This run uses the ASAP7 PDK with modified .lib files. The gates' delay, capacitance and power values were changed, so the results differ from those of the original ASAP7. The other PDK files (.lef, .gds, wire RC) are unchanged.

### config.mk
export PLATFORM = asap7
export DESIGN_NAME = uart_tx_arbiter
export DESIGN_NICKNAME = d
export VERILOG_FILES = /design/src/rtl/uart_pkg.sv /design/src/rtl/rr_picker.sv /design/src/rtl/uart_tx_arbiter.sv
export SDC_FILE = /design/constraint.sdc
export NUM_CORES = 1
export LEC_CHECK = 0
export BUFFER_PORTS_ARGS = -buffer_cell BUFx4_ASAP7_75t_R
export CORE_UTILIZATION = 35
export CORNER = TC
export DETAILED_ROUTE_END_ITERATION = 16
export SYNTH_ARGS = -nofsm -noshare
export SYNTH_HDL_FRONTEND = slang
export SYNTH_HIERARCHICAL = 1
export SYNTH_MINIMUM_KEEP_SIZE = 0
export SYNTH_SLANG_ARGS = --single-unit
export TC_NLDM_LIB_FILES = /design/modified/asap7sc7p5t_AO_RVT_TT_nldm_211120.lib /design/modified/asap7sc7p5t_INVBUF_RVT_TT_nldm_220122.lib /design/modified/asap7sc7p5t_OA_RVT_TT_nldm_211120.lib /design/modified/asap7sc7p5t_SIMPLE_RVT_TT_nldm_211120.lib /design/modified/asap7sc7p5t_SEQ_RVT_TT_nldm_220123.lib
### constraint.sdc
# times in ps, capacitances in fF
create_clock -name clk -period 262 [get_ports clk]
set_input_delay 26.2 -clock clk [delete_from_list [all_inputs] [get_ports clk]]
set_output_delay 26.2 -clock clk [all_outputs]
set_load 5 [all_outputs]
### src/rtl/uart_pkg.sv
// Shared types and constants for the UART transmit arbiter.
// Latency: n/a (declarations only).
// Backpressure: n/a.
//
// Contents: arbiter FSM state enum, byte width, pointer-width helper.
package uart_pkg;

    localparam int UART_BYTE_W = 8;

    typedef enum logic [1:0] {
        ST_IDLE   = 2'd0,
        ST_LOCKED = 2'd1,
        ST_GUARD  = 2'd2,
        ST_WAIT   = 2'd3
    } eArbState;

    // Width of a requester index; never narrower than one bit.
    function automatic int ptr_w(input int n);
        return (n > 2) ? $clog2(n) : 1;
    endfunction

endpackage

### src/rtl/rr_picker.sv
// Round-robin picker: first valid requester strictly after rr_ptr_i, with wrap.
// Latency: combinational.
// Backpressure: none; pure function of its inputs.
//
// Ports:
//   req_valid_i  NUM_REQ  per-requester valid
//   rr_ptr_i     PTR_W    index of the last served requester
//   pick_o       NUM_REQ  one-hot winner, 0 when nothing is valid
//   pick_idx_o   PTR_W    binary index of the winner
//   any_valid_o  1        at least one requester is valid
module rr_picker
    import uart_pkg::*;
#(
    parameter int NUM_REQ = 4,
    parameter int PTR_W   = ptr_w(NUM_REQ)
) (
    input  logic [NUM_REQ-1:0] req_valid_i,
    input  logic [PTR_W-1:0]   rr_ptr_i,
    output logic [NUM_REQ-1:0] pick_o,
    output logic [PTR_W-1:0]   pick_idx_o,
    output logic               any_valid_o
);

    logic found;

    // Two passes give the wrapped search order: indices above the pointer
    // first, then from 0 up to and including the pointer itself.
    always_comb begin
        pick_o     = '0;
        pick_idx_o = '0;
        found      = 1'b0;
        for (int i = 0; i < NUM_REQ; i++) begin
            if (!found && req_valid_i[i] && (i > int'(rr_ptr_i))) begin
                pick_o[i]  = 1'b1;
                pick_idx_o = PTR_W'(i);
                found      = 1'b1;
            end
        end
        for (int i = 0; i < NUM_REQ; i++) begin
            if (!found && req_valid_i[i] && (i <= int'(rr_ptr_i))) begin
                pick_o[i]  = 1'b1;
                pick_idx_o = PTR_W'(i);
                found      = 1'b1;
            end
        end
    end

    assign any_valid_o = found;

endmodule

### src/rtl/uart_tx_arbiter.sv
// Shares one UART TX serialiser among NUM_REQ byte streams, round-robin per packet.
// Latency: valid in IDLE -> handshake >=1 cycle later -> txStart the cycle after handshake.
// Backpressure: reqReady only to the grant owner and only while txBusy is low.
//
// Ports:
//   clk, rst     clock, asynchronous active-high reset
//   reqValid     NUM_REQ    per-requester byte valid
//   reqData      8*NUM_REQ  byte i at [8*i+7:8*i]
//   reqLast      NUM_REQ    byte ends the packet
//   reqReady     NUM_REQ    per-requester accept (combinational)
//   grant        NUM_REQ    one-hot packet owner, 0 when idle
//   txStart      1          one-cycle start pulse to the serialiser
//   txData       8          byte to serialise, held until the next txStart
//   txBusy       1          serialiser busy
//   timeoutErr   1          one-cycle pulse on forced release
//
// Build option TX_ARB_TIMEOUT_EN: releases a grant whose owner has gone quiet
// for TIMEOUT_CYCLES cycles in ST_LOCKED. Without it the grant is held forever
// and timeoutErr is tied low.
module uart_tx_arbiter
    import uart_pkg::*;
#(
    parameter int NUM_REQ = 4
`ifdef TX_ARB_TIMEOUT_EN
    ,
    parameter int unsigned TIMEOUT_CYCLES = 1_000_000
`endif
) (
    input  logic                           clk,
    input  logic                           rst,
    input  logic [NUM_REQ-1:0]             reqValid,
    input  logic [UART_BYTE_W*NUM_REQ-1:0] reqData,
    input  logic [NUM_REQ-1:0]             reqLast,
    output logic [NUM_REQ-1:0]             reqReady,
    output logic [NUM_REQ-1:0]             grant,
    output logic                           txStart,
    output logic [UART_BYTE_W-1:0]         txData,
    input  logic                           txBusy,
    output logic                           timeoutErr
);

    localparam int PTR_W = ptr_w(NUM_REQ);

    eArbState                 state_q, state_d;
    logic [NUM_REQ-1:0]       grant_q, grant_d;
    logic [PTR_W-1:0]         gidx_q, gidx_d;
    logic [PTR_W-1:0]         rr_ptr_q, rr_ptr_d;
    logic [UART_BYTE_W-1:0]   tx_data_q, tx_data_d;
    logic                     tx_start_q, tx_start_d;
    logic                     last_q, last_d;

    logic [NUM_REQ-1:0]       pick;
    logic [PTR_W-1:0]         pick_idx;
    logic                     any_valid;

    logic                     owner_vld;
    logic                     owner_last;
    logic [UART_BYTE_W-1:0]   owner_dat;
    logic                     handshake;
    logic                     to_fire;

    rr_picker #(
        .NUM_REQ (NUM_REQ),
        .PTR_W   (PTR_W)
    ) u_rr_picker (
        .req_valid_i (reqValid),
        .rr_ptr_i    (rr_ptr_q),
        .pick_o      (pick),
        .pick_idx_o  (pick_idx),
        .any_valid_o (any_valid)
    );

    // Select the owner's lane using the one-hot grant.
    always_comb begin
        owner_vld  = 1'b0;
        owner_last = 1'b0;
        owner_dat  = '0;
        for (int i = 0; i < NUM_REQ; i++) begin
            if (grant_q[i]) begin
                owner_vld  = reqValid[i];
                owner_last = reqLast[i];
                owner_dat  = reqData[UART_BYTE_W*i +: UART_BYTE_W];
            end
        end
    end

    // A busy serialiser on entry to LOCKED (foreign traffic) also holds off the owner.
    assign reqReady  = ((state_q == ST_LOCKED) && !txBusy) ? grant_q : '0;
    assign handshake = (state_q == ST_LOCKED) && owner_vld && !txBusy;

`ifdef TX_ARB_TIMEOUT_EN
    logic [31:0] to_cnt_q, to_cnt_d;
    logic        timeout_q;

    // Counts only while the owner is silent in LOCKED; any other cycle clears it.
    always_comb begin
        to_cnt_d = '0;
        to_fire  = 1'b0;
        if ((state_q == ST_LOCKED) && !owner_vld) begin
            if (to_cnt_q == TIMEOUT_CYCLES - 1) begin
                to_fire = 1'b1;
            end else begin
                to_cnt_d = to_cnt_q + 32'd1;
            end
        end
    end

    always_ff @(posedge clk or posedge rst) begin
        if (rst) begin
            to_cnt_q  <= '0;
            timeout_q <= 1'b0;
        end else begin
            to_cnt_q  <= to_cnt_d;
            timeout_q <= to_fire;
        end
    end

    assign timeoutErr = timeout_q;
`else
    assign to_fire    = 1'b0;
    assign timeoutErr = 1'b0;
`endif

    always_comb begin
        state_d    = state_q;
        grant_d    = grant_q;
        gidx_d     = gidx_q;
        rr_ptr_d   = rr_ptr_q;
        tx_data_d  = tx_data_q;
        tx_start_d = 1'b0;
        last_d     = last_q;
        case (state_q)
            ST_IDLE: begin
                if (any_valid) begin
                    grant_d = pick;
                    gidx_d  = pick_idx;
                    state_d = ST_LOCKED;
                end
            end
            ST_LOCKED: begin
                if (to_fire) begin
                    rr_ptr_d = gidx_q;
                    grant_d  = '0;
                    state_d  = ST_IDLE;
                end else if (handshake) begin
                    tx_data_d  = owner_dat;
                    last_d     = owner_last;
                    tx_start_d = 1'b1;
                    state_d    = ST_GUARD;
                end
            end
            // txBusy only rises the cycle after txStart, so it is not
            // meaningful here; spend one cycle before watching it.
            ST_GUARD: begin
                state_d = ST_WAIT;
            end
            ST_WAIT: begin
                if (!txBusy) begin
                    if (last_q) begin
                        rr_ptr_d = gidx_q;
                        grant_d  = '0;
                        state_d  = ST_IDLE;
                    end else begin
                        state_d = ST_LOCKED;
                    end
                end
            end
            default: begin
                state_d = ST_IDLE;
                grant_d = '0;
            end
        endcase
    end

    always_ff @(posedge clk or posedge rst) begin
        if (rst) begin
            state_q    <= ST_IDLE;
            grant_q    <= '0;
            gidx_q     <= '0;
            rr_ptr_q   <= PTR_W'(NUM_REQ - 1);
            tx_data_q  <= '0;
            tx_start_q <= 1'b0;
            last_q     <= 1'b0;
        end else begin
            state_q    <= state_d;
            grant_q    <= grant_d;
            gidx_q     <= gidx_d;
            rr_ptr_q   <= rr_ptr_d;
            tx_data_q  <= tx_data_d;
            tx_start_q <= tx_start_d;
            last_q     <= last_d;
        end
    end

    assign grant   = grant_q;
    assign txStart = tx_start_q;
    assign txData  = tx_data_q;

endmodule
### asap7_excerpts/config.mk
# Some lines of asap7/config.mk
# A value set with ?= is a default, which the design's own settings replace.
export DONT_USE_CELLS          = *x1p*_ASAP7* *xp*_ASAP7*
export DONT_USE_CELLS          += SDF* ICG*
export IO_PLACER_H             ?= M4
export IO_PLACER_V             ?= M5
export PLACE_DENSITY ?= 0.60
export MIN_ROUTING_LAYER       ?= M2
export MIN_CLK_ROUTING_LAYER   ?= M4
export MAX_ROUTING_LAYER       ?= M7
### asap7_excerpts/tech.lef
# Some lines of asap7/lef/asap7_tech_1x_201209.lef
LAYER M2
  TYPE ROUTING ;
  DIRECTION HORIZONTAL ;
  WIDTH 0.018 ;
  PITCH 0.045 0.036 ;
END M2
LAYER M3
  TYPE ROUTING ;
  DIRECTION VERTICAL ;
  PITCH 0.036 ;
  WIDTH 0.018 ;
END M3
LAYER M4
  TYPE ROUTING ;
  DIRECTION HORIZONTAL ;
  PITCH 0.048 ;
  WIDTH 0.024 ;
END M4
LAYER M5
  TYPE ROUTING ;
  DIRECTION VERTICAL ;
  PITCH 0.048 ;
  WIDTH 0.024 ;
END M5
LAYER M6
  TYPE ROUTING ;
  DIRECTION HORIZONTAL ;
  PITCH 0.064 ;
  WIDTH 0.032 ;
END M6
LAYER M7
  TYPE ROUTING ;
  DIRECTION VERTICAL ;
  PITCH 0.064 ;
  WIDTH 0.032 ;
  TYPE ROUTING ;
  DIRECTION VERTICAL ;
END M7
# Some lines of asap7/lef/asap7sc7p5t_28_R_1x_220121a.lef
SITE asap7sc7p5t
  CLASS CORE ;
  SIZE 0.054 BY 0.270 ;
END asap7sc7p5t
### asap7_excerpts/setRC.tcl
# Some lines of asap7/setRC.tcl
# Resistance in kohm and capacitance in fF, per um of wire. Final timing uses extracted values instead.
set_layer_rc -layer M2 -resistance 4.62311E-02 -capacitance 1.84542E-01
set_layer_rc -layer M3 -resistance 3.63251E-02 -capacitance 1.53955E-01
set_layer_rc -layer M4 -resistance 2.03083E-02 -capacitance 1.89434E-01
set_layer_rc -layer M5 -resistance 1.93005E-02 -capacitance 1.71593E-01
set_layer_rc -layer M6 -resistance 1.18619E-02 -capacitance 1.76146E-01
set_layer_rc -layer M7 -resistance 1.25311E-02 -capacitance 1.47030E-01
set_wire_rc -signal -resistance 3.23151E-02 -capacitance 1.73323E-01
set_wire_rc -clock -resistance 5.13971E-02 -capacitance 1.44549E-01
### asap7_excerpts/modified/cells.lib
/* Modified .lib (not the original ASAP7 values) */
/* An excerpt, not the whole library; the values are the modified ones that the flow read. It holds,
   for a selection of cell families, the type with the most instances after synthesis (run 1). Some
   cells of the worst setup path after synthesis (run 1) are included. Delay tables are given for
   some arcs of that path, cut to the rows and columns near its slews and loads. The other tables
   are samples, cut to their first index points. All files have the units and conditions of the
   first. Other cells, attributes and tables are omitted. */
/* /design/modified/asap7sc7p5t_AO_RVT_TT_nldm_211120.lib (modified) */
library (asap7sc7p5t_AO_RVT_TT_nldm_211120) {
  delay_model : table_lookup;
  capacitive_load_unit (1,ff);
  leakage_power_unit : "1pW";
  time_unit : "1ps";
  voltage_unit : "1V";
  nom_voltage : 0.7;
  lu_table_template (delay_template_7x7_x1) {
    variable_1 : input_net_transition;
    variable_2 : total_output_net_capacitance;
  }
  power_lut_template (power_template_7x7_x1) {
    variable_1 : input_transition_time;
    variable_2 : total_output_net_capacitance;
  }
  cell (AO21x1_ASAP7_75t_R) {
    area : 0.08748;
    leakage_power () {
      value : 115.266;
    }
    pin (Y) {
      direction : output;
      function : "(A1 * A2) + (B)";
      internal_power () {
        related_pin : "B";
        when : "(!A1 * !A2)";
        rise_power (power_template_7x7_x1) {
          index_1 ("5, 10, 20");
          index_2 ("0.72, 1.44, 2.88");
          values ( \
            "0.0929862, 0.0967159, 0.0997694", \
            "0.089159, 0.092678, 0.0958438", \
            "0.0854091, 0.0883749, 0.0923698" \
          );
        }
      }
    }
    pin (A1) {
      direction : input;
      capacitance : 0.67279;
      rise_capacitance : 0.67279;
      fall_capacitance : 0.66245;
    }
    pin (A2) {
      direction : input;
      capacitance : 0.689724;
      rise_capacitance : 0.689724;
      fall_capacitance : 0.689228;
    }
    pin (B) {
      direction : input;
      capacitance : 0.690592;
      rise_capacitance : 0.683057;
      fall_capacitance : 0.690592;
    }
  }
  cell (AOI21x1_ASAP7_75t_R) {
    area : 0.11664;
    pin (Y) {
      direction : output;
      function : "(!A1 * !B) + (!A2 * !B)";
      timing () {
        related_pin : "A2";
        timing_sense : negative_unate;
        timing_type : combinational;
        cell_rise (delay_template_7x7_x1) {
          index_1 ("20, 40");
          index_2 ("2.88, 5.76");
          values ( \
            "24.6426, 36.7143", \
            "30.0659, 42.4665" \
          );
        }
      }
    }
    pin (A1) {
      direction : input;
      capacitance : 1.34615;
      rise_capacitance : 1.32958;
      fall_capacitance : 1.34615;
    }
    pin (A2) {
      direction : input;
      capacitance : 1.16558;
      rise_capacitance : 1.16558;
      fall_capacitance : 1.16458;
    }
    pin (B) {
      direction : input;
      capacitance : 1.37259;
      rise_capacitance : 1.37259;
      fall_capacitance : 1.3702;
    }
  }
}
/* /design/modified/asap7sc7p5t_INVBUF_RVT_TT_nldm_220122.lib (modified) */
library (asap7sc7p5t_INVBUF_RVT_TT_nldm_211120) {
  lu_table_template (delay_template_7x7_x1) {
    variable_1 : input_net_transition;
    variable_2 : total_output_net_capacitance;
  }
  cell (BUFx6f_ASAP7_75t_R) {
    area : 0.1458;
    leakage_power () {
      value : 266.027;
    }
    pin (Y) {
      direction : output;
      function : "A";
      timing () {
        related_pin : "A";
        timing_sense : positive_unate;
        timing_type : combinational;
        cell_rise (delay_template_7x7_x1) {
          index_1 ("20, 40");
          index_2 ("5.76, 11.52");
          values ( \
            "22.1322, 26.3731", \
            "27.1907, 31.4782" \
          );
        }
        cell_fall (delay_template_7x7_x1) {
          index_1 ("20, 40");
          index_2 ("2.88, 5.76, 11.52");
          values ( \
            "21.2604, 23.4789, 27.2467", \
            "27.2737, 29.6023, 33.501" \
          );
        }
      }
    }
    pin (A) {
      direction : input;
      capacitance : 1.25098;
      rise_capacitance : 1.24976;
      fall_capacitance : 1.25098;
    }
  }
  cell (INVx1_ASAP7_75t_R) {
    area : 0.04374;
    leakage_power () {
      value : 33.2532;
    }
    pin (Y) {
      direction : output;
      function : "!A";
      timing () {
        related_pin : "A";
        timing_sense : negative_unate;
        timing_type : combinational;
        cell_rise (delay_template_7x7_x1) {
          index_1 ("5, 10, 20");
          index_2 ("0.72, 1.44, 2.88");
          values ( \
            "6.28551, 8.95554, 14.1737", \
            "7.91642, 10.5705, 15.7547", \
            "10.5498, 13.8944, 19.2598" \
          );
        }
      }
    }
    pin (A) {
      direction : input;
      capacitance : 0.743914;
      rise_capacitance : 0.743914;
      fall_capacitance : 0.743576;
    }
  }
}
/* /design/modified/asap7sc7p5t_OA_RVT_TT_nldm_211120.lib (modified) */
library (asap7sc7p5t_OA_RVT_TT_nldm_211120) {
  lu_table_template (delay_template_7x7_x1) {
    variable_1 : input_net_transition;
    variable_2 : total_output_net_capacitance;
  }
  power_lut_template (power_template_7x7_x1) {
    variable_1 : input_transition_time;
    variable_2 : total_output_net_capacitance;
  }
  cell (OA21x2_ASAP7_75t_R) {
    area : 0.10206;
    leakage_power () {
      value : 104.915;
    }
    pin (Y) {
      direction : output;
      function : "(A1 * B) + (A2 * B)";
      timing () {
        related_pin : "A1";
        timing_sense : positive_unate;
        timing_type : combinational;
        cell_fall (delay_template_7x7_x1) {
          index_1 ("5, 10, 20");
          index_2 ("1.44, 2.88, 5.76");
          values ( \
            "24.5749, 28.166, 34.0739", \
            "25.8703, 29.4514, 35.3682", \
            "28.4696, 32.0465, 37.9669" \
          );
        }
      }
      internal_power () {
        related_pin : "B";
        when : "(!A1 * A2)";
        rise_power (power_template_7x7_x1) {
          index_1 ("5, 10");
          index_2 ("1.44, 2.88, 5.76");
          values ( \
            "0.145887, 0.152937, 0.16009", \
            "0.142777, 0.149614, 0.15695" \
          );
        }
      }
    }
    pin (A1) {
      direction : input;
      capacitance : 0.571325;
      rise_capacitance : 0.563559;
      fall_capacitance : 0.571325;
    }
    pin (A2) {
      direction : input;
      capacitance : 0.602438;
      rise_capacitance : 0.601442;
      fall_capacitance : 0.602438;
    }
    pin (B) {
      direction : input;
      capacitance : 0.589834;
      rise_capacitance : 0.589834;
      fall_capacitance : 0.582064;
    }
  }
  cell (OA31x2_ASAP7_75t_R) {
    area : 0.2187;
    pin (Y) {
      direction : output;
      function : "(A1 * B1) + (A2 * B1) + (A3 * B1)";
      timing () {
        related_pin : "A1";
        timing_sense : positive_unate;
        timing_type : combinational;
        cell_rise (delay_template_7x7_x1) {
          index_1 ("10, 20");
          index_2 ("1.44, 2.88");
          values ( \
            "30.0175, 34.1445", \
            "33.1775, 37.3092" \
          );
        }
      }
    }
    pin (A1) {
      direction : input;
      capacitance : 0.908209;
      rise_capacitance : 0.89153;
      fall_capacitance : 0.908209;
    }
    pin (A2) {
      direction : input;
      capacitance : 0.912907;
      rise_capacitance : 0.897898;
      fall_capacitance : 0.912907;
    }
    pin (A3) {
      direction : input;
      capacitance : 1.09555;
      rise_capacitance : 1.09555;
      fall_capacitance : 1.09404;
    }
    pin (B1) {
      direction : input;
      capacitance : 0.516854;
      rise_capacitance : 0.516854;
      fall_capacitance : 0.50887;
    }
  }
}
/* /design/modified/asap7sc7p5t_SIMPLE_RVT_TT_nldm_211120.lib (modified) */
library (asap7sc7p5t_SIMPLE_RVT_TT_nldm_211120) {
  lu_table_template (delay_template_7x7_x1) {
    variable_1 : input_net_transition;
    variable_2 : total_output_net_capacitance;
  }
  cell (AND3x1_ASAP7_75t_R) {
    area : 0.08748;
    leakage_power () {
      value : 69.5244;
    }
    pin (Y) {
      direction : output;
      function : "(A * B * C)";
      timing () {
        related_pin : "C";
        timing_sense : positive_unate;
        timing_type : combinational;
        cell_fall (delay_template_7x7_x1) {
          index_1 ("5, 10");
          index_2 ("0.72, 1.44, 2.88");
          values ( \
            "15.0695, 17.7435, 22.6077", \
            "16.8892, 19.5538, 24.4321" \
          );
        }
      }
    }
    pin (A) {
      direction : input;
      capacitance : 0.713604;
      rise_capacitance : 0.712813;
      fall_capacitance : 0.713604;
    }
    pin (B) {
      direction : input;
      capacitance : 0.669148;
      rise_capacitance : 0.669148;
      fall_capacitance : 0.654732;
    }
    pin (C) {
      direction : input;
      capacitance : 0.668271;
      rise_capacitance : 0.668271;
      fall_capacitance : 0.652525;
    }
  }
  cell (NAND2x1_ASAP7_75t_R) {
    area : 0.08748;
    leakage_power () {
      value : 108.57;
    }
    pin (Y) {
      direction : output;
      function : "(!A) + (!B)";
      timing () {
        related_pin : "A";
        timing_sense : negative_unate;
        timing_type : combinational;
        cell_rise (delay_template_7x7_x1) {
          index_1 ("5, 10");
          index_2 ("0.72, 1.44");
          values ( \
            "7.05643, 9.07208", \
            "8.2229, 10.3047" \
          );
        }
      }
    }
    pin (A) {
      direction : input;
      capacitance : 1.47537;
      rise_capacitance : 1.47537;
      fall_capacitance : 1.42142;
    }
    pin (B) {
      direction : input;
      capacitance : 1.47559;
      rise_capacitance : 1.47338;
      fall_capacitance : 1.47559;
    }
  }
  cell (NOR2x2_ASAP7_75t_R) {
    area : 0.1458;
    leakage_power () {
      value : 187.104;
    }
    pin (Y) {
      direction : output;
      function : "(!A * !B)";
      timing () {
        related_pin : "A";
        timing_sense : negative_unate;
        timing_type : combinational;
        cell_rise (delay_template_7x7_x1) {
          index_1 ("5, 10");
          index_2 ("1.44, 2.88, 5.76");
          values ( \
            "6.59731, 8.62071, 12.6017", \
            "7.65233, 9.68884, 13.6897" \
          );
        }
      }
    }
    pin (A) {
      direction : input;
      capacitance : 1.89217;
      rise_capacitance : 1.82539;
      fall_capacitance : 1.89217;
    }
    pin (B) {
      direction : input;
      capacitance : 2.00981;
      rise_capacitance : 2.00981;
      fall_capacitance : 2.00265;
    }
  }
  cell (OR3x1_ASAP7_75t_R) {
    area : 0.08748;
    leakage_power () {
      value : 96.8108;
    }
    pin (Y) {
      direction : output;
      function : "(A) + (B) + (C)";
      timing () {
        related_pin : "A";
        timing_sense : positive_unate;
        timing_type : combinational;
        cell_rise (delay_template_7x7_x1) {
          index_1 ("5, 10");
          index_2 ("0.72, 1.44");
          values ( \
            "13.4377, 16.5286", \
            "15.1302, 18.2152" \
          );
        }
      }
    }
    pin (A) {
      direction : input;
      capacitance : 0.591509;
      rise_capacitance : 0.591509;
      fall_capacitance : 0.589412;
    }
    pin (B) {
      direction : input;
      capacitance : 0.553062;
      rise_capacitance : 0.541743;
      fall_capacitance : 0.553062;
    }
    pin (C) {
      direction : input;
      capacitance : 0.553348;
      rise_capacitance : 0.540973;
      fall_capacitance : 0.553348;
    }
  }
  cell (TIEHIx1_ASAP7_75t_R) {
    area : 0.04374;
    leakage_power () {
      value : 0.964516;
    }
    pin (H) {
      direction : output;
      function : "1";
    }
  }
}
/* /design/modified/asap7sc7p5t_SEQ_RVT_TT_nldm_220123.lib (modified) */
library (asap7sc7p5t_SEQ_RVT_TT_nldm_220123) {
  lu_table_template (delay_template_7x7) {
    variable_1 : input_net_transition;
    variable_2 : total_output_net_capacitance;
  }
  power_lut_template (passive_power_template_7x1) {
    variable_1 : input_transition_time;
  }
  cell (DFFASRHQNx1_ASAP7_75t_R) {
    area : 0.37908;
    leakage_power () {
      value : 300.097;
    }
    pin (QN) {
      direction : output;
      function : "IQN";
      timing () {
        related_pin : "CLK";
        timing_sense : non_unate;
        timing_type : rising_edge;
        cell_fall (delay_template_7x7) {
          index_1 ("5, 10, 20");
          index_2 ("1.44, 2.88");
          values ( \
            "49.413, 57.1337", \
            "50.8792, 58.6036", \
            "53.7344, 61.4603" \
          );
        }
      }
    }
    pin (CLK) {
      direction : input;
      capacitance : 0.45827;
      rise_capacitance : 0.45827;
      fall_capacitance : 0.456485;
      internal_power () {
        when : "(!D * !RESETN * !SETN * !QN)";
        rise_power (passive_power_template_7x1) {
          index_1 ("5, 10");
          values ( \
            "0.178899, 0.176952" \
          );
        }
      }
    }
    pin (D) {
      direction : input;
      capacitance : 0.556062;
      rise_capacitance : 0.556062;
      fall_capacitance : 0.553167;
    }
    pin (RESETN) {
      direction : input;
      capacitance : 0.732392;
      rise_capacitance : 0.732392;
      fall_capacitance : 0.729951;
    }
    pin (SETN) {
      direction : input;
      capacitance : 1.06866;
      rise_capacitance : 1.06647;
      fall_capacitance : 1.06866;
    }
    ff (IQN,IQNN) {
      clear : "!SETN";
      clocked_on : "CLK";
      next_state : "!D";
      preset : "!RESETN";
    }
  }
}
Results with the modified .lib:
Use of the excerpt's cells after synthesis (run 1)
- cells by type (cell ; count ; area of all instances (um2)):
    INVx1 ; 28 ; 1.225
    OA21x2 ; 25 ; 2.552
    DFFASRHQNx1 ; 20 ; 7.582
    AO21x1 ; 16 ; 1.400
    AND3x1 ; 15 ; 1.312
    OA31x2 ; 11 ; 2.406
    BUFx6f ; 7 ; 1.021
    OR3x1 ; 4 ; 0.350
    NAND2x1 ; 3 ; 0.262
    NOR2x2 ; 1 ; 0.146
    AOI21x1 ; 1 ; 0.117
    TIEHIx1 ; 1 ; 0.044
    other types (18) ; 58 ; 6.780
    total ; 190 ; 25.194

Cell delays on the worst setup path before layout (run 1)
Ideal clock, no wire load.
- path kind: register to register
- clock arrival at the launching flip-flop: 0.0 ps
- arc by arc (cell ; timing arc ; transitions ; input transition (ps) ; load capacitance (fF) ; cell delay (ps) ; arrival at the output (ps)):
    DFFASRHQNx1 ; CLK->QN ; rise->fall ; 0.0 ; 1.99 ; 50.9 ; 50.9
    BUFx6f ; A->Y ; fall->fall ; 27.0 ; 5.71 ; 25.6 ; 76.5
    OA21x2 ; A1->Y ; fall->fall ; 11.7 ; 0.65 ; 24.3 ; 100.8
    AND3x1 ; C->Y ; fall->fall ; 9.0 ; 1.04 ; 17.7 ; 118.6
    BUFx4f ; A->Y ; fall->fall ; 10.9 ; 10.45 ; 26.9 ; 145.4
    AOI21x1 ; A2->Y ; fall->rise ; 22.0 ; 3.03 ; 25.8 ; 171.3
    BUFx6f ; A->Y ; rise->rise ; 37.1 ; 8.94 ; 28.8 ; 200.1
    OA31x2 ; A1->Y ; rise->rise ; 18.1 ; 0.56 ; 30.0 ; 230.1
- data arrival time: 230.1 ps
- data required time: 245.7 ps
- setup slack: 15.6 ps

Results with the modified .lib:
==> results.sh, run 1 <==
export IMPL_wl_um=595
export IMPL_cts_root_buf="BUFx2"
export IMPL_layout_min_cycle_time_ps=250.3
export IMPL_fill_cells=385
export IMPL_final_hold_viol_count=0
export IMPL_grt_pass1_vias=1983
export IMPL_hold_start="txBusy"
export IMPL_cts_buffer_depth=2
export IMPL_hp_class="input port to flop"
export IMPL_max_stage_delay_ps=66
export IMPL_crit_chain="INVx1, BUFx3, AND3x1, BUFx4"
export IMPL_post_route_period_util=0.9552
export IMPL_grt_overflow=0
export IMPL_slew_headroom=0.4967
export IMPL_initial_core_util=0.3573
export IMPL_synth_warnings=33
export IMPL_area_delta_synth_final_pct=33.68
export IMPL_skew_ps=4.075
export IMPL_p_int_uw=214.9
export IMPL_clock_sinks=20
export IMPL_die_w_um=10.48
export IMPL_h_tree_depth=1
export IMPL_drc=0
export IMPL_dr_first_iter_drc_count=47
export IMPL_viasPerCell=5.994
export IMPL_cts_hold_buf=0
export IMPL_cellLeakagePower_nw=22.12
export IMPL_timing_fmax_mhz=3996
export IMPL_syn_inst=190
export IMPL_clkPwrFrac=0.170
export IMPL_reg2reg_from="grant[1]$_DFFE_PP0P_"
export IMPL_grt_usage=0.06612
export IMPL_switchingPower_uw=136.2
export IMPL_outcome="finished clean"
export IMPL_min_to="state_q[1]$_DFFE_PP0P_"
export IMPL_grt_max_degree=21
export IMPL_syn_cell_area_um2=25.19
export IMPL_whs_path_depth=3
export IMPL_p_comb_frac=0.587
export IMPL_seq_area_frac_synth=0.3009
export IMPL_drive_gt1_frac=0.5539
export IMPL_dr_pass1_iters=3
export IMPL_max_cap_viol_count=0
export IMPL_final_antenna_net_count=0
export IMPL_grt_setup_unrepaired="false"
export IMPL_power_density_nw_per_um2=10430
export IMPL_vias=1984
export IMPL_post_cts_resized=0
export IMPL_finalNetCount=313
export IMPL_synth_cell_types=30
export IMPL_r2r_end="txData[2]$_DFFE_PP0P_"
export IMPL_place_congestion=0.5179
export IMPL_finish_instance_area_um2=33.68
export IMPL_timing_critical_path_from_type="flop"
export IMPL_critical_path_class="flop to output pin"
export IMPL_cts_buffers=3
export IMPL_cts_tree="done"
export IMPL_worstPathRequired_ps=236
export IMPL_worst_pin_slew_ps=161.0
export IMPL_dpl_hpwl_um=471.1
export IMPL_place_area_um2=33.20
export IMPL_r2r_slack_ps=18
export IMPL_crit_path_top_delay_cell="DFFASRHQNx1"
export IMPL_io_pins=61
export IMPL_grt_first_pass_wirelength_um=929
export IMPL_clock_latency_ps=47
export IMPL_coreArea_um2=70.51
export IMPL_cp_end_kind="output pin"
export IMPL_die_h_um=10.48
export IMPL_wl_m4_um=43
export IMPL_synth_top_area_cell="DFFASRHQNx1"
export IMPL_slew_viol_final=0
export IMPL_ys_ff_latch=20
export IMPL_wl_per_cell_um=1.798
export IMPL_share_seq_of_total_power=0.243
export IMPL_worst_r2r_cell_count=5
export IMPL_die_area_um2=109.9
export IMPL_synth_area_leaders="DFFASRHQNx1, OA21x2, OA31x2, AO211x2, AO21x1"
export IMPL_critPathMaxFanout=12
export IMPL_total_power_uw=351.1
export IMPL_wl_m3_um=285
export IMPL_setup_violations=0
export IMPL_synth_avg_cell_area_um2=0.1326
export IMPL_wl_m2_um=246
export IMPL_diodes=0
export IMPL_hold_slack_ps=10.77
export IMPL_swShare=0.3878
export IMPL_port_buffers=59
export IMPL_setup_tns_final_ps=0
export IMPL_cts_reportedPaths_clkPinSlew_ps=35
export IMPL_post_cts_setup_buffers=0
export IMPL_irDropWorstVdd_mv=2.430
export IMPL_arrival_ps=224
export IMPL_fp_row_count=31
export IMPL_synth_top_area_frac=0.3009
## worst max-delay path by stage
stage                     slack, ps  depth (start not counted)                 end                 start
after floorplan                  16                          7  last_q$_DFFE_PP0P_  grant[2]$_DFFE_PP0P_
after CTS                         3                          4         reqReady[2]  grant[2]$_DFFE_PP0P_
after detailed placement         23                          5  last_q$_DFFE_PP0P_  grant[1]$_DFFE_PP0P_
after global placement           26                          5  last_q$_DFFE_PP0P_  grant[1]$_DFFE_PP0P_
final                            12                          4         reqReady[2]  grant[2]$_DFFE_PP0P_
after global routing              3                          4         reqReady[2]  grant[2]$_DFFE_PP0P_
## Yosys cell counts, drive strengths merged
cell type	number
AOI21	1
BUF	18
TIEHI	1
OR3	4
AND3	16
OA31	11
OAI21	2
AO21	16
AND4	5
OR4	2
TIELO	1
NAND2	3
AO211	9
AO221	3
OA211	6
DFFASRHQN	20
OA21	25
AND2	12
OR2	2
INV	31
NOR2	2
## through the flow
step                setup slack [ps]  instances    util
floorplan                      15.60        209       -
global placement               26.49        326  0.4708
CTS                            3.032        330  0.4764
finish                         11.73        331  0.4777
global route                   2.756        331  0.4777
detailed placement             23.17        326  0.4708
## layer usage
layer  GRT usage  part of all wire  vias to the layer above
M7             0                 0                        -
M6             0                 0                        0
M5       0.01912             0.034                        0
M4       0.01874             0.072                       24
M3        0.1350              0.48                       89
M2        0.1480              0.41                     1077
M1             -                 -                      794
## cells by family (layout without fill, tap and decap cells)
group,after synthesis,after routing,synth area share
and+or+nand+nor,46,46,0.1667
DFF,20,20,0.3009
buffers and inverters,49,109,0.1337
AOI/OAI and AO/OA,73,73,0.3953
other,2,21,0.003472
## power groups by stage
| stage | sequential, mW | clock, mW | combinational [mW] |
|---|---|---|---|
| detailed placement | 0.0872 | 0 | 0.206 |
| floorplan | 0.0858 | 0 | 0.148 |
| global route | 0.0867 | 0.0636 | 0.214 |
| finish | 0.0853 | 0.0598 | 0.206 |
| global placement | 0.0873 | 0 | 0.205 |
| CTS | 0.0854 | 0.0608 | 0.206 |
## flip-flops by register name (all words and copies together), names as in the netlist
signal    flops
grant         4
txStart       1
gidx_q        2
state_q       2
txData        8
last_q        1
rr_ptr_q      2
## layout by cell type, fill, tap and decap left out
master and n:
AO211x2 9, BUFx2 3, INVx4 1, TIEHIx1 20
BUFx6f 1, OR3x1 4, AND3x2 1, AOI21x1 1
OR2x2 2, INVx1 28, TIELOx1 1, BUFx8 1
AND4x1 5, BUFx4 59, AO221x1 2, NOR2x2 1
OA31x2 11, NOR2x1 1, AO221x2 1, DFFASRHQNx1 20
OA211x2 6, AND2x2 12, OA21x2 25, OAI21x1 2
BUFx3 14, AO21x1 16, AND3x1 15, NAND2x1 3
OR4x1 2, INVx2 2
## final cells by class
cell class / instances / area, µm² / share of cell area
clock buffer: 4 / 0.3937 / 0.01169
inverter: 31 / 1.429 / 0.04242
multi-input combinational: 119 / 14.16 / 0.4203
sequential: 20 / 7.582 / 0.2251
tap: 62 / 1.808 / 0.05368
tie: 21 / 0.9185 / 0.02727
timing repair buffer: 74 / 7.392 / 0.2195
## critical path: cells and delay by family, from the launching register on
family,cells,cell delay [ps]
AND/OR/NAND/NOR,1,29
buffers and inverters,3,80
flip-flops,1,66
No activity file was read; power rests on OpenSTA's default activity.
==> run 2, diff against run 1 <==
GPL_TIMING_DRIVEN = 0   (was unset)
Results with the modified .lib:
==> run 2 against run 1 <==
Against the previous run: sequential cell count did not move; register-to-register slack got worse by 11 ps; setup slack got worse by 4.9 ps; critical path type is now flop to flop; largest power group unchanged; clock power fell by 29%; wire length rose by 0.17%; sequential power fell by 0.6%; combinational power rose by 4%; critical path depth rose by 3; sequential share of layout area fell by 0.63 points.
==> results.sh, run 2 (same netlist as run 1, synthesis figures left out) <==
export IMPL_outcome="finished clean"
export IMPL_crit_path_top_delay_cell="DFFASRHQNx1"
export IMPL_worst_pin_slew_ps=165.9
export IMPL_worst_slack_ps=6.871
export IMPL_grt_first_pass_wirelength_um=919
export IMPL_cts_buffers=3
export IMPL_grt_overflow=0
export IMPL_worstPathRequired_ps=295
export IMPL_timing_critical_path_from_type="flop"
export IMPL_hold_start="txBusy"
export IMPL_cellLeakagePower_nw=23.60
export IMPL_place_inst=330
export IMPL_setup_violations=0
export IMPL_cts_tree="done"
export IMPL_slew_viol_final=0
export IMPL_critPathMaxFanout=10
export IMPL_hp_class="input port to flop"
export IMPL_diodes=0
export IMPL_place_congestion=0.5262
export IMPL_slew_headroom=0.4817
export IMPL_final_cell_mix="BUFx4, INVx1, OA21x2, DFFASRHQNx1, TIEHIx1"
export IMPL_area_delta_synth_final_pct=37.50
export IMPL_cts_hold_buf=0
export IMPL_grt_max_degree=21
export IMPL_initial_core_util=0.3573
export IMPL_wl_um=596
export IMPL_fp_row_count=31
export IMPL_worst_r2r_cell_count=7
export IMPL_io_pins=61
export IMPL_grt_pass1_vias=1991
export IMPL_r2r_end="last_q$_DFFE_PP0P_"
export IMPL_reg2reg_from="grant[1]$_DFFE_PP0P_"
export IMPL_setup_tns_final_ps=0
export IMPL_die_area_um2=109.9
export IMPL_vias=2054
export IMPL_cpMostUsedCell="BUFx6f"
export IMPL_drc=0
export IMPL_post_route_period_util=0.9738
export IMPL_min_to="state_q[1]$_DFFE_PP0P_"
export IMPL_die_w_um=10.48
export IMPL_dr_pass1_iters=2
export IMPL_mostFrequentLayoutCell="BUFx4"
export IMPL_clock_sinks=20
export IMPL_port_buffers=59
export IMPL_dpl_hpwl_um=465.1
export IMPL_power_density_nw_per_um2=9896
export IMPL_max_cap_viol_count=0
export IMPL_cp_end_kind="flop"
export IMPL_drive_gt1_frac=0.5636
export IMPL_clock_latency_ps=47
export IMPL_skew_ps=3.714
export IMPL_cts_reportedPaths_clkPinSlew_ps=34
export IMPL_r2r_slack_ps=7
export IMPL_finalCoreUtilization=0.4913
export IMPL_h_tree_depth=1
export IMPL_grt_usage=0.06661
export IMPL_viasPerCell=6.095
export IMPL_wl_per_cell_um=1.769
export IMPL_final_antenna_net_count=0
export IMPL_cts_root_buf="BUFx2"
export IMPL_whs_path_depth=3
export IMPL_layoutNonFillerInstCount=337
export IMPL_wl_m4_um=49
export IMPL_arrival_ps=288
export IMPL_die_h_um=10.48
export IMPL_finalNetCount=320
export IMPL_wl_m2_um=244
export IMPL_crit_chain="BUFx6f, INVx4, AO221x1, BUFx6f, AOI21x1, BUFx6f, OA31x2"
export IMPL_timing_fmax_mhz=3920
export IMPL_worst_path_buf_inv=4
export IMPL_critical_path_class="flop to flop"
export IMPL_coreArea_um2=70.51
export IMPL_dr_first_iter_drc_count=35
export IMPL_max_stage_delay_ps=58
export IMPL_cts_buffer_depth=2
export IMPL_largest_reg_flops=8
export IMPL_wl_m3_um=277
export IMPL_crit_family="buffers and inverters"
export IMPL_final_hold_viol_count=0
export IMPL_irDropWorstVdd_mv=1.854
export IMPL_layout_min_cycle_time_ps=255.1
export IMPL_grt_setup_unrepaired="false"
export IMPL_place_worst_setup_slack_ps=-0.1454
## run 2: cell count changes in the layout (fill, tap and decap cells not counted)
cell	change
BUFx3	-8
BUFx4f	+1
BUFx6f	+9
BUFx8	-1
BUFx2	+4
BUFx5	+1
## run 2: metrics by stage
stage / total power [mW] / instance area, µm² / hold WS, ps
floorplan: 0.2338 / 26.03 / 37.02
global placement: 0.3001 / 33.85 / 62.40
detailed placement: 0.3013 / 33.85 / 63.12
CTS: 0.3439 / 34.28 / 10.47
global route: 0.3554 / 34.64 / 10.60
finish: 0.3428 / 34.64 / 11.84
## run 2: repair_timing
| action | 4_1_cts | 5_1_grt |
|---|---|---|
| resized for setup | 5 | 4 |
| setup endpoints to repair | 9 | 8 |
| pin swaps | 1 | 0 |
| endpoints found under the hold margin | 0 | 0 |
| setup buffers | 1 | 3 |
## run 2: worst max-delay path by stage
stage / start / cells after the start / slack, ps / to
6_report: grant[1]$_DFFE_PP0P_ / 7 / 7 / last_q$_DFFE_PP0P_
5_1_grt: grant[1]$_DFFE_PP0P_ / 7 / 0.2 / last_q$_DFFE_PP0P_
4_1_cts: grant[1]$_DFFE_PP0P_ / 5 / 0.2 / reqReady[1]
3_5_place_dp: grant[2]$_DFFE_PP0P_ / 7 / -0.1 / txData[3]$_DFFE_PP0P_
3_3_place_gp: grant[2]$_DFFE_PP0P_ / 7 / 1 / txData[3]$_DFFE_PP0P_
2_1_floorplan: grant[2]$_DFFE_PP0P_ / 7 / 16 / last_q$_DFFE_PP0P_
## run 2: report_power, final
part           internal (mW)  switching [mW]  total, mW
Sequential            0.0739          0.0110     0.0848
Clock                 0.0154          0.0273     0.0426
Combinational          0.117          0.0985      0.215
## run 2: tightest hold or removal path: cells and delay by family
kind / cells / cell delay [ps]
buffers and inverters: 1 / 24
AOI/OAI and AO/OA: 1 / 11
and+or+nand+nor: 1 / 13
## run 2: final cells by class
| class | instances | area [µm²] |
|---|---|---|
| buffer | 18 | 2.158 |
| clock buffer | 3 | 0.2187 |
| fill | 409 | 35.87 |
| inverter | 31 | 1.429 |
| multi-input combinational | 119 | 14.16 |
| sequential | 20 | 7.582 |
| tap | 62 | 1.808 |
| tie | 21 | 0.9185 |
| timing repair buffer | 63 | 6.371 |
## run 2: metal layers
layer	global-route usage	vias to the layer above	part of all wire
M5	0.02294	0	0.042
M7	0	-	0
M1	-	807	-
M4	0.02278	27	0.082
M3	0.1342	113	0.46
M2	0.1447	1107	0.41
M6	0	0	0
==> run 3, diff against run 2 <==
PLACE_DENSITY = 0.61   (was unset)
Results with the modified .lib:
==> run 3 against run 2 <==
Against the previous run: maximum frequency down 0.35%; sequential power about the same; design area up 1.2%; utilization up 0.58 points; clock power about the same.
==> results.sh, run 3 (same netlist as run 1, synthesis figures left out) <==
export IMPL_wl_um=617
export IMPL_area_delta_synth_final_pct=39.12
export IMPL_outcome="finished clean"
export IMPL_worst_pin_slew_ps=167.0
export IMPL_setup_tns_final_ps=0
export IMPL_max_cap_viol_count=0
export IMPL_fp_row_count=31
export IMPL_cts_buffers=3
export IMPL_clock_sinks=20
export IMPL_h_tree_depth=1
export IMPL_skew_ps=4.399
export IMPL_wl_per_cell_um=1.804
export IMPL_grt_pass1_vias=1917
export IMPL_mostFrequentLayoutCell="BUFx4"
export IMPL_irDropWorstVdd_mv=2.263
export IMPL_worstPathRequired_ps=298
export IMPL_place_area_um2=33.85
export IMPL_grt_first_pass_wirelength_um=920
export IMPL_whs_path_depth=3
export IMPL_largest_reg_flops=8
export IMPL_r2r_slack_ps=6
export IMPL_die_h_um=10.48
export IMPL_dr_first_iter_drc_count=20
export IMPL_dr_pass1_iters=2
export IMPL_timing_critical_path_from_type="flop"
export IMPL_die_area_um2=109.9
export IMPL_initial_core_util=0.3573
export IMPL_hold_start="txBusy"
export IMPL_grt_overflow=0
export IMPL_clock_latency_ps=47
export IMPL_critPathMaxFanout=10
export IMPL_reg2reg_from="grant[2]$_DFFE_PP0P_"
export IMPL_grt_max_degree=21
export IMPL_cts_root_buf="BUFx2"
export IMPL_dpl_hpwl_um=466.9
export IMPL_slew_headroom=0.4780
export IMPL_power_density_nw_per_um2=9783
export IMPL_timing_fmax_mhz=3906
export IMPL_cellLeakagePower_nw=24.18
export IMPL_cts_tree="done"
export IMPL_grt_usage=0.06663
export IMPL_cp_startpoint="grant[2]$_DFFE_PP0P_"
export IMPL_diodes=0
export IMPL_critical_path_class="flop to flop"
export IMPL_port_buffers=59
export IMPL_min_to="state_q[1]$_DFFE_PP0P_"
export IMPL_place_inst=330
export IMPL_final_antenna_net_count=0
export IMPL_finalNetCount=325
export IMPL_final_cell_mix="BUFx4, INVx1, OA21x2, DFFASRHQNx1, TIEHIx1"
export IMPL_coreArea_um2=70.51
export IMPL_vias=2075
export IMPL_layoutNonFillerInstCount=342
export IMPL_worst_r2r_cell_count=7
export IMPL_r2r_end="txData[7]$_DFFE_PP0P_"
export IMPL_layout_min_cycle_time_ps=256.0
export IMPL_post_route_period_util=0.9772
export IMPL_hp_class="input port to flop"
export IMPL_arrival_ps=292
export IMPL_cts_reportedPaths_clkPinSlew_ps=35
export IMPL_drive_gt1_frac=0.5714
export IMPL_die_w_um=10.48
export IMPL_finish_instance_area_um2=35.05
export IMPL_cts_buffer_depth=2
export IMPL_io_pins=61
export IMPL_viasPerCell=6.067
export IMPL_slew_viol_final=0
export IMPL_setup_violations=0
export IMPL_drc=0
export IMPL_final_hold_viol_count=0
export IMPL_cp_end_kind="flop"
export IMPL_place_congestion=0.5300
export IMPL_hold_slack_ps=12.41
==> run 3: cell types whose count changed in the layout (fill, tap and decap cells not counted) <==
cell    before  now
BUFx3        6   11
BUFx4f       1    2
BUFx6f      10    9
==> run 3: timing repair <==
action                                  CTS  global route
cloned                                    0             1
endpoints found under the setup margin    9            10
hold endpoints to repair                  0             0
setup buffers                             1             7
hold buffers                              0             0
resized for setup                         5             4
pin swaps                                 1             1
==> run 3: worst max path at each step <==
stage	end	depth (start not counted)
2_1_floorplan	last_q$_DFFE_PP0P_	7
3_3_place_gp	txData[3]$_DFFE_PP0P_	7
3_5_place_dp	txData[3]$_DFFE_PP0P_	7
4_1_cts	reqReady[3]	5
5_1_grt	reqReady[3]	5
6_report	txData[7]$_DFFE_PP0P_	7
==> run 3: where the power goes <==
| group | internal (mW) | switching [mW] | total, mW |
|---|---|---|---|
| Combinational | 0.117 | 0.0982 | 0.215 |
| Sequential | 0.0739 | 0.0113 | 0.0851 |
| Clock | 0.0154 | 0.0270 | 0.0424 |
==> run 3: cell type report <==
cell class / count / area [µm²]
Tap cell: 62 / 1.808
Inverter: 31 / 1.429
Tie cell: 21 / 0.9185
Sequential cell: 20 / 7.582
Timing Repair Buffer: 68 / 6.809
Multi-Input combinational cell: 119 / 14.16
Buffer: 18 / 2.129
Fill cell: 384 / 35.46
Clock buffer: 3 / 0.2187
==> run 3: metal layers <==
layer,up-vias,routed length [µm],global-route usage,share of wire
M6,0,0,0,0
M3,111,293,0.1342,0.47
M1,817,-,-,-
M7,-,0,0,0
M5,0,20,0.01950,0.032
M2,1121,253,0.1515,0.41
M4,26,49,0.01837,0.079
==> run 3: critical path: stages, from the launching register on <==
cell and delay (ps):
DFFASRHQNx1 61, BUFx6f 24, OA21x2 24, AND3x1 19, BUFx6f 24, AOI21x1 26
BUFx3 32, OA31x2 33
==> run 3: per-stage QoR <==
step / total power [mW] / setup WS [ps] / utilization
floorplan: 0.2338 / 15.60 / -
global placement: 0.3002 / 1.090 / 0.4801
detailed placement: 0.3009 / -0.7999 / 0.4801
CTS: 0.3437 / 0.7032 / 0.4861
global route: 0.3568 / -0.1094 / 0.4971
finish: 0.3429 / 5.971 / 0.4971
